**config.mk**
```make
export PLATFORM = asap7
export DESIGN_NAME = uart_recv
export DESIGN_NICKNAME = d
export VERILOG_FILES = /design/src/rtl/uart_pkg.sv /design/src/rtl/uart_sync.sv /design/src/rtl/uart_recv.sv
export SDC_FILE = /design/constraint.sdc
export NUM_CORES = 1
export LEC_CHECK = 0
export ABC_CLOCK_PERIOD_IN_PS = 414
export BUFFER_PORTS_ARGS = -buffer_cell BUFx2_ASAP7_75t_R
export CAP_MARGIN = 10
export CORE_ASPECT_RATIO = 0.6
export CORE_MARGIN = 1
export CORE_UTILIZATION = 59
export CORNER = TC
export DETAILED_ROUTE_END_ITERATION = 10
export PLACE_DENSITY = 0.8
export SLEW_MARGIN = 20
export SYNTH_ARGS = -nofsm -noshare
export SYNTH_HDL_FRONTEND = slang
export SYNTH_SLANG_ARGS = --single-unit
```
**constraint.sdc**
```tcl
# times in ps, capacitances in fF
create_clock -name clk -period 414 [get_ports clk]
set_input_delay 41.4 -clock clk [delete_from_list [all_inputs] [get_ports clk]]
set_output_delay 41.4 -clock clk [all_outputs]
set_load 3 [all_outputs]
```
**src/rtl/uart_pkg.sv**
```systemverilog
// uart_pkg -- shared definitions for the UART receiver.
//   rx_state_e   : receiver FSM states
//   DATA_BITS    : payload bits per frame
//   IDLE_LEVEL   : line level when no frame is in flight
//   clks_per_bit : clock ticks per serial bit (integer-truncated)
package uart_pkg;

  typedef enum logic [2:0] {
    IDLE   = 3'd0,
    START  = 3'd1,
    DATA   = 3'd2,
    PARITY = 3'd3,
    STOP   = 3'd4,
    BREAK  = 3'd5
  } rx_state_e;

  localparam int   DATA_BITS  = 8;
  localparam logic IDLE_LEVEL = 1'b1;

  function automatic int clks_per_bit(input int clk_freq, input int baud_rate);
    return clk_freq / baud_rate;
  endfunction

endpackage

```
**src/rtl/uart_sync.sv**
```systemverilog
// uart_sync -- two-flop synchroniser for an asynchronous input.
//   clk   : destination clock
//   rst_n : asynchronous active-low reset; both flops load RESET_VAL
//   d     : asynchronous input
//   q     : synchronised output (2 clk latency)
module uart_sync #(
  parameter logic RESET_VAL = 1'b1
) (
  input  logic clk,
  input  logic rst_n,
  input  logic d,
  output logic q
);

  logic meta_reg;
  logic sync_reg;

  always_ff @(posedge clk or negedge rst_n) begin
    if (!rst_n) begin
      meta_reg <= RESET_VAL;
      sync_reg <= RESET_VAL;
    end else begin
      meta_reg <= d;
      sync_reg <= meta_reg;
    end
  end

  assign q = sync_reg;

endmodule

```
**src/rtl/uart_recv.sv**
```systemverilog
// uart_recv -- UART receiver, 8N1 (8E1 when UART_RECV_PARITY_EN is defined).
//   clk           : system clock, posedge
//   rst_n         : asynchronous active-low reset
//   rx            : serial line, asynchronous to clk, idle high
//   data          : last correctly received byte (held across errors)
//   data_valid    : one-cycle strobe, data is new
//   framing_error : one-cycle strobe, stop bit sampled low
//   parity_error  : one-cycle strobe, even-parity mismatch (0 unless
//                   UART_RECV_PARITY_EN is defined)
//   busy          : high whenever the receiver is not idle
// Bit period is clkFreq/baudRate clocks and must be at least 4.
module uart_recv
  import uart_pkg::*;
#(
  parameter int baudRate = 9600,
  parameter int clkFreq  = 100_000_000
) (
  input  logic       clk,
  input  logic       rst_n,
  input  logic       rx,
  output logic [7:0] data,
  output logic       data_valid,
  output logic       framing_error,
  output logic       parity_error,
  output logic       busy
);

  localparam int CLKS_PER_BIT = clks_per_bit(clkFreq, baudRate);
  localparam int HALF_BIT     = CLKS_PER_BIT / 2;
  localparam int CW           = $clog2(CLKS_PER_BIT);
  localparam int IW           = $clog2(DATA_BITS);

  localparam logic [CW-1:0] LAST_TICK = CW'(CLKS_PER_BIT - 1);
  localparam logic [CW-1:0] HALF_TICK = CW'(HALF_BIT - 1);
  localparam logic [IW-1:0] LAST_IDX  = IW'(DATA_BITS - 1);

  logic rx_s;

  uart_sync #(.RESET_VAL(IDLE_LEVEL)) u_sync (
    .clk   (clk),
    .rst_n (rst_n),
    .d     (rx),
    .q     (rx_s)
  );

  rx_state_e              state_reg, state_next;
  logic [CW-1:0]          count_reg, count_next;
  logic [IW-1:0]          idx_reg, idx_next;
  logic [DATA_BITS-1:0]   shift_reg, shift_next;
  logic [DATA_BITS-1:0]   data_reg, data_next;
  logic                   dv_reg, dv_next;
  logic                   fe_reg, fe_next;
`ifdef UART_RECV_PARITY_EN
  logic                   pe_reg, pe_next;
  logic                   par_bad_reg, par_bad_next;
`endif

  always_ff @(posedge clk or negedge rst_n) begin
    if (!rst_n) begin
      state_reg   <= IDLE;
      count_reg   <= '0;
      idx_reg     <= '0;
      shift_reg   <= '0;
      data_reg    <= '0;
      dv_reg      <= 1'b0;
      fe_reg      <= 1'b0;
`ifdef UART_RECV_PARITY_EN
      pe_reg      <= 1'b0;
      par_bad_reg <= 1'b0;
`endif
    end else begin
      state_reg   <= state_next;
      count_reg   <= count_next;
      idx_reg     <= idx_next;
      shift_reg   <= shift_next;
      data_reg    <= data_next;
      dv_reg      <= dv_next;
      fe_reg      <= fe_next;
`ifdef UART_RECV_PARITY_EN
      pe_reg      <= pe_next;
      par_bad_reg <= par_bad_next;
`endif
    end
  end

  always_comb begin
    state_next = state_reg;
    // Free-running tick counter outside IDLE; cleared on every transition
    // and bit boundary below. Wrapping while parked in BREAK is harmless.
    count_next = (state_reg == IDLE) ? '0 : count_reg + 1'b1;
    idx_next   = idx_reg;
    shift_next = shift_reg;
    data_next  = data_reg;
    dv_next    = 1'b0;
    fe_next    = 1'b0;
`ifdef UART_RECV_PARITY_EN
    pe_next      = 1'b0;
    par_bad_next = par_bad_reg;
`endif

    case (state_reg)
      IDLE: begin
        if (rx_s != IDLE_LEVEL) state_next = START;
      end

      START: begin
        // Re-check the line half a bit in: a still-low line is a real start
        // bit, anything else was a glitch and is dropped silently.
        if (count_reg == HALF_TICK) begin
          count_next = '0;
          if (rx_s != IDLE_LEVEL) begin
            state_next = DATA;
            idx_next   = '0;
`ifdef UART_RECV_PARITY_EN
            par_bad_next = 1'b0;
`endif
          end else begin
            state_next = IDLE;
          end
        end
      end

      DATA: begin
        // Counting a full bit from mid start-bit lands every sample mid-bit.
        if (count_reg == LAST_TICK) begin
          count_next          = '0;
          shift_next[idx_reg] = rx_s;
          idx_next            = idx_reg + 1'b1;
          if (idx_reg == LAST_IDX) begin
`ifdef UART_RECV_PARITY_EN
            state_next = PARITY;
`else
            state_next = STOP;
`endif
          end
        end
      end

`ifdef UART_RECV_PARITY_EN
      PARITY: begin
        if (count_reg == LAST_TICK) begin
          count_next   = '0;
          par_bad_next = rx_s ^ (^shift_reg);
          state_next   = STOP;
        end
      end
`endif

      STOP: begin
        // Leaving at the stop-bit midpoint gives half a bit of slack to catch
        // the next start edge of a back-to-back frame.
        if (count_reg == LAST_TICK) begin
          count_next = '0;
          if (rx_s == IDLE_LEVEL) begin
            state_next = IDLE;
`ifdef UART_RECV_PARITY_EN
            if (par_bad_reg) begin
              pe_next = 1'b1;
            end else begin
              dv_next   = 1'b1;
              data_next = shift_reg;
            end
`else
            dv_next   = 1'b1;
            data_next = shift_reg;
`endif
          end else begin
            // Framing error wins over parity; park until the line goes idle
            // so a held-low line reports only once.
            fe_next    = 1'b1;
            state_next = BREAK;
          end
        end
      end

      BREAK: begin
        if (rx_s == IDLE_LEVEL) begin
          state_next = IDLE;
          count_next = '0;
        end
      end

      default: begin
        state_next = IDLE;
        count_next = '0;
      end
    endcase
  end

  assign data          = data_reg;
  assign data_valid    = dv_reg;
  assign framing_error = fe_reg;
  assign busy          = (state_reg != IDLE);
`ifdef UART_RECV_PARITY_EN
  assign parity_error  = pe_reg;
`else
  assign parity_error  = 1'b0;
`endif

endmodule

```
==> results_tabular.tex, run 1 <==
\begin{tabular}{lr}
\hline
Metric & Value \\
\hline
\multicolumn{2}{l}{\textbf{Synthesis}} \\
\quad Top\_reg\_cell synth & DFFASRHQNx1\_ASAP7\_75t\_R \\
\quad Xor/xnor cell area share of the yosys netlist & 1.047\% \\
\quad Yosys warning count & 1 \\
\quad Fraction of the mapped netlist area in compound gates & 13.65\% \\
\quad Cells after synthesis & 215 \\
\quad Adder-cell share of the synthesized area & 0\% \\
\quad Per-instance average area after synthesis & 0.1425 sq um \\
\quad Post-Synthesis Cell Area & 30.65 sq um \\
\quad Largest family of logic cells by synthesized area & simple AND/OR/NAND/NOR gates \\
\quad Unique cell type count in the Yosys netlist & 30 \\
\quad Basic-gate share of the synthesized area counting and, or, nand and nor cells & 29.69\% \\
\quad Total of flip-flops plus latches after synthesis & 40 \\
\quad Sequential-to-total area share from yosys stat & 49.48\% \\
\quad Share of flip-flops with an asynchronous set or reset & 100.0\% \\
\multicolumn{2}{l}{\textbf{Setup path}} \\
\quad CP Class & flip-flop to flip-flop \\
\quad Critical path startpoint category & flip-flop \\
\quad Type of element capturing the critical path & flip-flop \\
\quad Highest net fanout along the worst path & 14 \\
\quad Capture point of the worst reg-to-reg path & count\_reg[13] \\
\quad Internal reg-to-reg setup slack & 57 ps \\
\quad Worst path max stage delay & 85 ps \\
\quad Slowest CP cell & DFFASRHQNx1\_ASAP7\_75t\_R \\
\quad Cells along the critical path & OR4x1 > OR5x1 > OA22x2 > OR3x1 > AND2x2 \\
\quad Worst Reg-to-Reg Cells & 5 \\
\quad Critical Path RT & 462 ps \\
\quad Data arrival at the endpoint of the critical path & 406 ps \\
\quad Start of the worst register-to-register path & count\_reg[0] \\
\multicolumn{2}{l}{\textbf{CTS}} \\
\quad Insertion delay of the later-clocked pin in the worst-skew pair & 53 ps \\
\quad Worst-case clock buffer depth & 2 \\
\quad Number of post-CTS setup repair buffers & 0 \\
\quad Num Clock Sinks & 40 \\
\quad CTS tree & done \\
\quad Hold-fix buffers at CTS & 2 \\
\quad Number of resized instances in the post-cts repair step & 0 \\
\quad H-Tree Depth & 2 \\
\quad CTS Buf Count & 5 \\
\quad Clock transition at the registers of the reported paths & 34 ps \\
\quad Root buf cell & BUFx2\_ASAP7\_75t\_R \\
\multicolumn{2}{l}{\textbf{Routing}} \\
\quad Number of remaining DRC errors & 0 \\
\quad Iteration count of the initial detailed-routing pass & 3 \\
\quad Detailed-routed wire length on M4 & 61 um \\
\quad DR vias/cell & 6.700 \\
\quad Antenna-violating nets left & 0 \\
\quad Total via count after detailed routing & 2077 \\
\quad Post-detailed-routing wire length & 499 um \\
\quad Routed wire per std cell & 1.610 um \\
\quad Post-route M2 wirelength & 214 um \\
\quad First DRT Iteration DRCs & 71 \\
\quad M3 wirelength from detailed routing & 215 um \\
\multicolumn{2}{l}{\textbf{Die}} \\
\quad Die Ht & 7.582 um \\
\quad Area inside the core boundary & 49.86 sq um \\
\quad Ports & 15 \\
\quad Area of the die & 85.71 sq um \\
\quad Starting density of the core & 61.46\% \\
\quad Width of the chip & 11.30 um \\
\quad Site row count & 20 \\
\multicolumn{2}{l}{\textbf{Power}} \\
\quad Leakage power figure & 25.34 nW \\
\quad Power density over the cells & 3784 mW/mm\^{}2 \\
\quad IR drop worst, VDD & 1542 uV \\
\multicolumn{2}{l}{\textbf{Global routing}} \\
\quad Overflow left after global routing & 0 \\
\quad Largest net degree at the start of global routing & 41 \\
\quad Tot GR Track Use & 7.674\% \\
\quad First-pass GRT wire length & 841 um \\
\quad Vias in the first global route & 1802 \\
\multicolumn{2}{l}{\textbf{Placed design}} \\
\quad Detailed placement HPWL & 374.6 um \\
\quad Gp weighted congestion & 0.5236 \\
\quad Count of placed standard cells including taps & 300 \\
\quad \# port buffers & 13 \\
\multicolumn{2}{l}{\textbf{Cells and area}} \\
\quad Filler instances & 269 \\
\quad Share of final-layout standard cells stronger than drive strength 1 & 22.22\% \\
\quad Area growth syn-to-layout & 13.46\% \\
\quad Non-filler instance count after layout & 310 \\
\quad Ant diodes & 0 \\
\quad Number of nets in the finished design & 272 \\
\quad Max reg flops & 14 \\
\multicolumn{2}{l}{\textbf{Timing}} \\
\quad Setup-violating endpoint count in the final report & 0 \\
\quad Unrepaired setup endpoints after global routing & false \\
\quad Worst clock skew & 5.178 ps \\
\quad Least-Margin Pin Slew & 175.3 ps \\
\quad Min cycle time layout & 357.5 ps \\
\quad Max Fclk & 2.797 GHz \\
\quad Final count of hold timing violations & 0 \\
\quad Total count of max-transition violations in the final report & 0 \\
\quad Fraction of the cycle the final worst path needs & 86.35\% \\
\quad Setup\_tns & 0 ps \\
\quad Relative slew slack & 45.22\% \\
\multicolumn{2}{l}{\textbf{Outcome}} \\
\quad Run status & complete, no violations \\
\multicolumn{2}{l}{\textbf{Run}} \\
\quad Max-capacitance violation count & 0 \\
\multicolumn{2}{l}{\textbf{Hold path}} \\
\quad Worst hold path class & primary input to asynchronous set/reset pin \\
\hline
\end{tabular}
-- critical path: cells and delay by family, from the launching register on --
family / cells / cell delay (ps)
and+or+nand+nor: 4 / 225
DFF: 1 / 85
AOI/OAI and AO/OA: 1 / 41
-- power by group --
| group | switching [mW] | internal [mW] |
|---|---|---|
| Combinational | 0.00564 | 0.000741 |
| Clock | 0.0344 | 0.0251 |
| Sequential | 0.000507 | 0.0652 |
-- stage by stage --
| stage | hold slack (ps) | utilization, % | area (sq um) | worst slack [ps] | power (mW) |
|---|---|---|---|---|---|
| global placement | 46.84 | 68.07 | 33.94 | 69.32 | 0.07417 |
| CTS | 16.24 | 69.74 | 34.77 | 57.83 | 0.1322 |
| floorplan | 14.73 | - | 32.35 | 89.64 | 0.07185 |
| finish | 11.82 | 69.74 | 34.77 | 56.52 | 0.1316 |
| detailed placement | 47.41 | 68.07 | 33.94 | 64.98 | 0.07418 |
| global route | 13.00 | 69.74 | 34.77 | 46.05 | 0.1359 |
-- synth_stat cells (all sizes together) (4+ instances only) --
cell type / count / area (sq um)
AO21: 7 / 0.6124
NOR2: 8 / 0.6998
INV: 29 / 1.268
AND5: 4 / 0.4666
AND3: 22 / 1.925
AOI21: 8 / 0.9331
BUF: 7 / 0.5249
AND2: 9 / 0.7873
OR4: 7 / 0.7144
DFFASRHQN: 40 / 15.16
OA21: 14 / 1.429
OR2: 8 / 0.6998
OR5: 4 / 0.4811
OR3: 7 / 0.6124
NAND2: 25 / 2.187
-- placed cells by master (no fill, tap or decap) --
cell	n
AND2x2_ASAP7_75t_R	9
AND3x1_ASAP7_75t_R	22
AND4x1_ASAP7_75t_R	2
AND5x1_ASAP7_75t_R	4
AO21x1_ASAP7_75t_R	7
AO221x1_ASAP7_75t_R	1
AO32x1_ASAP7_75t_R	2
AOI211x1_ASAP7_75t_R	2
AOI21x1_ASAP7_75t_R	8
BUFx2_ASAP7_75t_R	22
BUFx8_ASAP7_75t_R	1
DFFASRHQNx1_ASAP7_75t_R	40
INVx1_ASAP7_75t_R	29
NAND2x1_ASAP7_75t_R	25
NAND3x1_ASAP7_75t_R	1
NOR2x1_ASAP7_75t_R	8
NOR3x1_ASAP7_75t_R	1
OA211x2_ASAP7_75t_R	1
OA21x2_ASAP7_75t_R	14
OA22x2_ASAP7_75t_R	1
OA31x2_ASAP7_75t_R	1
OR2x2_ASAP7_75t_R	8
OR3x1_ASAP7_75t_R	7
OR4x1_ASAP7_75t_R	7
OR5x1_ASAP7_75t_R	3
OR5x2_ASAP7_75t_R	1
TIEHIx1_ASAP7_75t_R	40
TIELOx1_ASAP7_75t_R	1
XNOR2x2_ASAP7_75t_R	1
XOR2x2_ASAP7_75t_R	1
-- how the worst max path moves through the flow --
stage                            start       endpoint
after global placement    count_reg[0]   count_reg[1]
after CTS                 count_reg[0]  count_reg[13]
after floorplan           count_reg[0]     idx_reg[1]
final                     count_reg[0]  count_reg[13]
after global routing      count_reg[0]  count_reg[13]
after detailed placement  count_reg[0]   count_reg[1]
-- layer usage --
| metal | global-route usage (%) | part of all wire, % |
|---|---|---|
| M2 | 21.52 | 43 |
| M4 | 2.630 | 12 |
| M3 | 12.42 | 43 |
| M5 | 1.841 | 1.8 |
| M6 | 0 | 0 |
| M7 | 0 | 0 |
-- layout make-up --
cell class / count / area (sq um) / share of cell area (%)
sequential: 40 / 15.16 / 43.61
multi-input combinational: 137 / 13.60 / 39.12
tie: 41 / 1.793 / 5.157
inverter: 29 / 1.268 / 3.648
tap: 40 / 1.166 / 3.354
timing repair buffer: 15 / 1.094 / 3.145
clock buffer: 8 / 0.6853 / 1.971
-- cell families after synthesis --
family	count (synthesis)
buf+inv	36
simple gates	98
compound gates	37
xor+xnor	2
flops	40
other cells	2
No activity file was read; power rests on OpenSTA's default activity.
==> inputs of run 2 (changes only) <==
Settings changed: ABC_CLOCK_PERIOD_IN_PS 414 to 450, CORE_UTILIZATION 59 to 55, CTS_CLUSTER_DIAMETER set to 10, PLACE_DENSITY 0.8 to 0.75.
Clock period 414 ps to 450 ps, I/O delays scaled along.
==> run 2 against run 1 <==
Sequential power down 8.1%. Power down 6.1%. Clock power down 3.7%. Routed wire length down 1.6%. Critical endpoint unchanged. Die area up 5.7%. Hold slack better by 7.8 ps. Sequential share of layout area down 0.11 points. Critical path type unchanged.
==> results_tabular.tex, run 2 (synthesized netlist as in run 1, its figures left out) <==
\begin{tabular}{lr}
\hline
Metric & Value \\
\hline
\multicolumn{2}{l}{\textbf{Outcome}} \\
\quad Run status & complete, no violations \\
\multicolumn{2}{l}{\textbf{Cells and area}} \\
\quad Share of final-layout standard cells stronger than drive strength 1 & 21.93\% (-0.29 points) \\
\quad Register Area & 15.16 sq um (unchanged) \\
\quad Non-filler instance count after layout & 311 (+0.32\%) \\
\quad Number of nets in the finished design & 272 (unchanged) \\
\quad Max reg flops & 14 (unchanged) \\
\quad Highest-count cells in the layout ignoring fill and taps & DFFASRHQNx1\_ASAP7\_75t\_R, TIEHIx1\_ASAP7\_75t\_R, INVx1\_ASAP7\_75t\_R \\
\quad Filler instances & 309 (+15\%) \\
\quad Ant diodes & 0 (unchanged) \\
\quad Area of combinational cells with multiple inputs & 13.60 sq um (unchanged) \\
\quad Design Area, Final & 34.86 sq um (+0.25\%) \\
\quad Final standard cell utilization of the core & 64.33\% (-5.4 points) \\
\quad Area growth syn-to-layout & 13.75\% \\
\multicolumn{2}{l}{\textbf{Timing}} \\
\quad Min cycle time layout & 352.9 ps (-4.625 ps) \\
\quad Least-Margin Pin Slew & 174.2 ps (-1.067 ps) \\
\quad Setup\_tns & 0 ps (unchanged) \\
\quad Unrepaired setup endpoints after global routing & false \\
\quad Worst clock skew & 5.907 ps (+0.7284 ps) \\
\quad Fraction of the cycle the final worst path needs & 78.41\% (-7.9 points) \\
\quad Max Fclk & 2.834 GHz (+1.3\%) \\
\quad Total count of max-transition violations in the final report & 0 (unchanged) \\
\quad Relative slew slack & 45.56\% (+0.33 points) \\
\quad Final count of hold timing violations & 0 (unchanged) \\
\quad Setup-violating endpoint count in the final report & 0 (unchanged) \\
\multicolumn{2}{l}{\textbf{Placed design}} \\
\quad Cell area reported after detailed placement & 34.00 sq um (+0.17\%) \\
\quad Detailed placement HPWL & 370.5 um (-1.1\%) \\
\quad Count of placed standard cells including taps & 302 (+0.67\%) \\
\quad Gp weighted congestion & 0.5230 (-0.11\%) \\
\quad \# port buffers & 13 (unchanged) \\
\multicolumn{2}{l}{\textbf{CTS}} \\
\quad H-Tree Depth & 2 (unchanged) \\
\quad CTS Buf Count & 5 (unchanged) \\
\quad Clock transition at the registers of the reported paths & 35 ps (about the same) \\
\quad Root buf cell & BUFx2\_ASAP7\_75t\_R \\
\quad Num Clock Sinks & 40 (unchanged) \\
\quad Worst-case clock buffer depth & 2 (unchanged) \\
\quad Number of post-CTS setup repair buffers & 0 (unchanged) \\
\quad Insertion delay of the later-clocked pin in the worst-skew pair & 53 ps (about the same) \\
\quad Number of resized instances in the post-cts repair step & 0 (unchanged) \\
\quad CTS tree & done \\
\multicolumn{2}{l}{\textbf{Die}} \\
\quad Ports & 15 (unchanged) \\
\quad Area inside the core boundary & 54.19 sq um (+8.7\%) \\
\quad Site row count & 21 (+5.0\%) \\
\quad Starting density of the core & 56.55\% (-4.9 points) \\
\quad Area of the die & 90.55 sq um (+5.7\%) \\
\quad Width of the chip & 11.64 um (+2.9\%) \\
\quad Die Ht & 7.782 um (+2.6\%) \\
\multicolumn{2}{l}{\textbf{Global routing}} \\
\quad Vias in the first global route & 1834 (+1.8\%) \\
\quad Largest net degree at the start of global routing & 41 (unchanged) \\
\quad Overflow left after global routing & 0 (unchanged) \\
\quad First-pass GRT wire length & 834 um (-0.83\%) \\
\quad Tot GR Track Use & 7.187\% (-0.49 points) \\
\multicolumn{2}{l}{\textbf{Setup path}} \\
\quad Slowest CP cell & DFFASRHQNx1\_ASAP7\_75t\_R \\
\quad Worst path max stage delay & 85 ps (about the same) \\
\quad Critical path startpoint category & flip-flop \\
\quad Data arrival at the endpoint of the critical path & 401 ps (-5 ps) \\
\quad Gate family responsible for the most delay along the worst path & simple AND/OR/NAND/NOR gates \\
\quad CP Class & flip-flop to flip-flop \\
\quad Type of element capturing the critical path & flip-flop \\
\quad Highest net fanout along the worst path & 14 (unchanged) \\
\quad Cells along the critical path & OR4x1 > OR5x1 > OA22x2 > OR3x1 > AND2x2 \\
\quad Buf/Inv on CP & 0 (unchanged) \\
\quad Critical Path RT & 499 ps (+36 ps) \\
\multicolumn{2}{l}{\textbf{Power}} \\
\quad Tot Pwr & 0.1236 mW (-6.1\%) \\
\quad IR drop worst, VDD & 1462 uV (-5.2\%) \\
\quad Cell Int Power & 0.08690 mW (-4.6\%) \\
\quad Register share of total power & 49.0\% (-1.0 points) \\
\quad Power density over the cells & 3546 mW/mm\^{}2 (-6.3\%) \\
\quad Logic pwr share & 4.8\% (about the same) \\
\quad Switching part of the total & 29.68\% (-1.1 points) \\
\quad Leakage power figure & 25.44 nW (+0.40\%) \\
\quad Net Switching & 0.03668 mW (-9.5\%) \\
\quad Relative contribution of the clock network to total power & 46.3\% (+1.1 points) \\
\multicolumn{2}{l}{\textbf{Hold path}} \\
\quad Worst hold path class & primary input to flip-flop \\
\multicolumn{2}{l}{\textbf{Routing}} \\
\quad Post-detailed-routing wire length & 491 um (-1.6\%) \\
\quad Post-route M2 wirelength & 218 um (+1.9\%) \\
\quad Iteration count of the initial detailed-routing pass & 4 (+1) \\
\quad Total via count after detailed routing & 2082 (+0.24\%) \\
\quad DR vias/cell & 6.695 (about the same) \\
\quad Detailed-routed wire length on M4 & 54 um (-11\%) \\
\quad Routed wire per std cell & 1.579 um (-1.9\%) \\
\quad M3 wirelength from detailed routing & 210 um (-2.3\%) \\
\quad First DRT Iteration DRCs & 66 (-7.0\%) \\
\quad Number of remaining DRC errors & 0 (unchanged) \\
\quad Antenna-violating nets left & 0 (unchanged) \\
\multicolumn{2}{l}{\textbf{Run}} \\
\quad Max-capacitance violation count & 0 (unchanged) \\
\hline
\end{tabular}
[run 2: cell count changes in the layout (fill, tap and decap cells not counted)]
| cell | before | now |
|---|---|---|
| BUFx2_ASAP7_75t_R | 22 | 20 |
| BUFx8_ASAP7_75t_R | 1 | 2 |
[run 2: worst paths after layout]
path,from,to,slack [ps],cells after the start
worst min register to register,u_sync.meta_reg,u_sync.q,48,1
worst min-delay path,rx,u_sync.meta_reg,20,3
max in group asynchronous,rst_n,u_sync.meta_reg,351,1
min in group asynchronous,rst_n,count_reg[2],20,1
worst max-delay path,count_reg[0],count_reg[13],97,5
worst max register to register,count_reg[0],count_reg[13],97,5
[run 2: what timing repair did]
action / in CTS / in global routing
endpoints found under the hold margin: 1 / 1
endpoints found under the setup margin: 0 / 0
hold buffers: 1 / 1
[run 2: power groups by stage]
| stage | Clock (mW) | Combinational, mW | Sequential, mW |
|---|---|---|---|
| after floorplan | 0 | 0.00377 | 0.0623 |
| after global placement | 0 | 0.00556 | 0.0627 |
| after detailed placement | 0 | 0.00554 | 0.0627 |
| after CTS | 0.0581 | 0.00569 | 0.0605 |
| after global routing | 0.0606 | 0.00653 | 0.0605 |
| final | 0.0572 | 0.00590 | 0.0605 |
[run 2: layout make-up]
class | instances | area share (%)
Inverter | 29 | 3.639
Tie cell | 41 | 5.144
Timing Repair Buffer | 15 | 3.137
Tap cell | 42 | 3.513
Sequential cell | 40 | 43.50
Multi-Input combinational cell | 137 | 39.02
Clock buffer | 7 | 2.049
[run 2: worst reg2reg max path, delay by kind of cell, from the launching register on]
kind             cells  stage delay, ps
AO/OA/AOI/OAI        1              41
AND/OR/NAND/NOR      4             224
flip-flops           1              85
[run 2: stage by stage]
step	setup WS (ps)	hold WS, ps
after floorplan	125.6	18.33
after global placement	104.2	48.40
after detailed placement	101.3	49.20
after CTS	93.96	2.258
after global routing	84.87	16.80
final	97.15	19.57
[run 2: layer usage]
| layer | global-route usage (%) | up-vias | part of all wire (%) |
|---|---|---|---|
| M1 | - | 793 | - |
| M2 | 18.85 | 1132 | 44 |
| M3 | 12.31 | 143 | 43 |
| M4 | 2.781 | 14 | 11 |
| M5 | 1.597 | 0 | 1.4 |
| M6 | 0 | 0 | 0 |
| M7 | 0 | - | 0 |
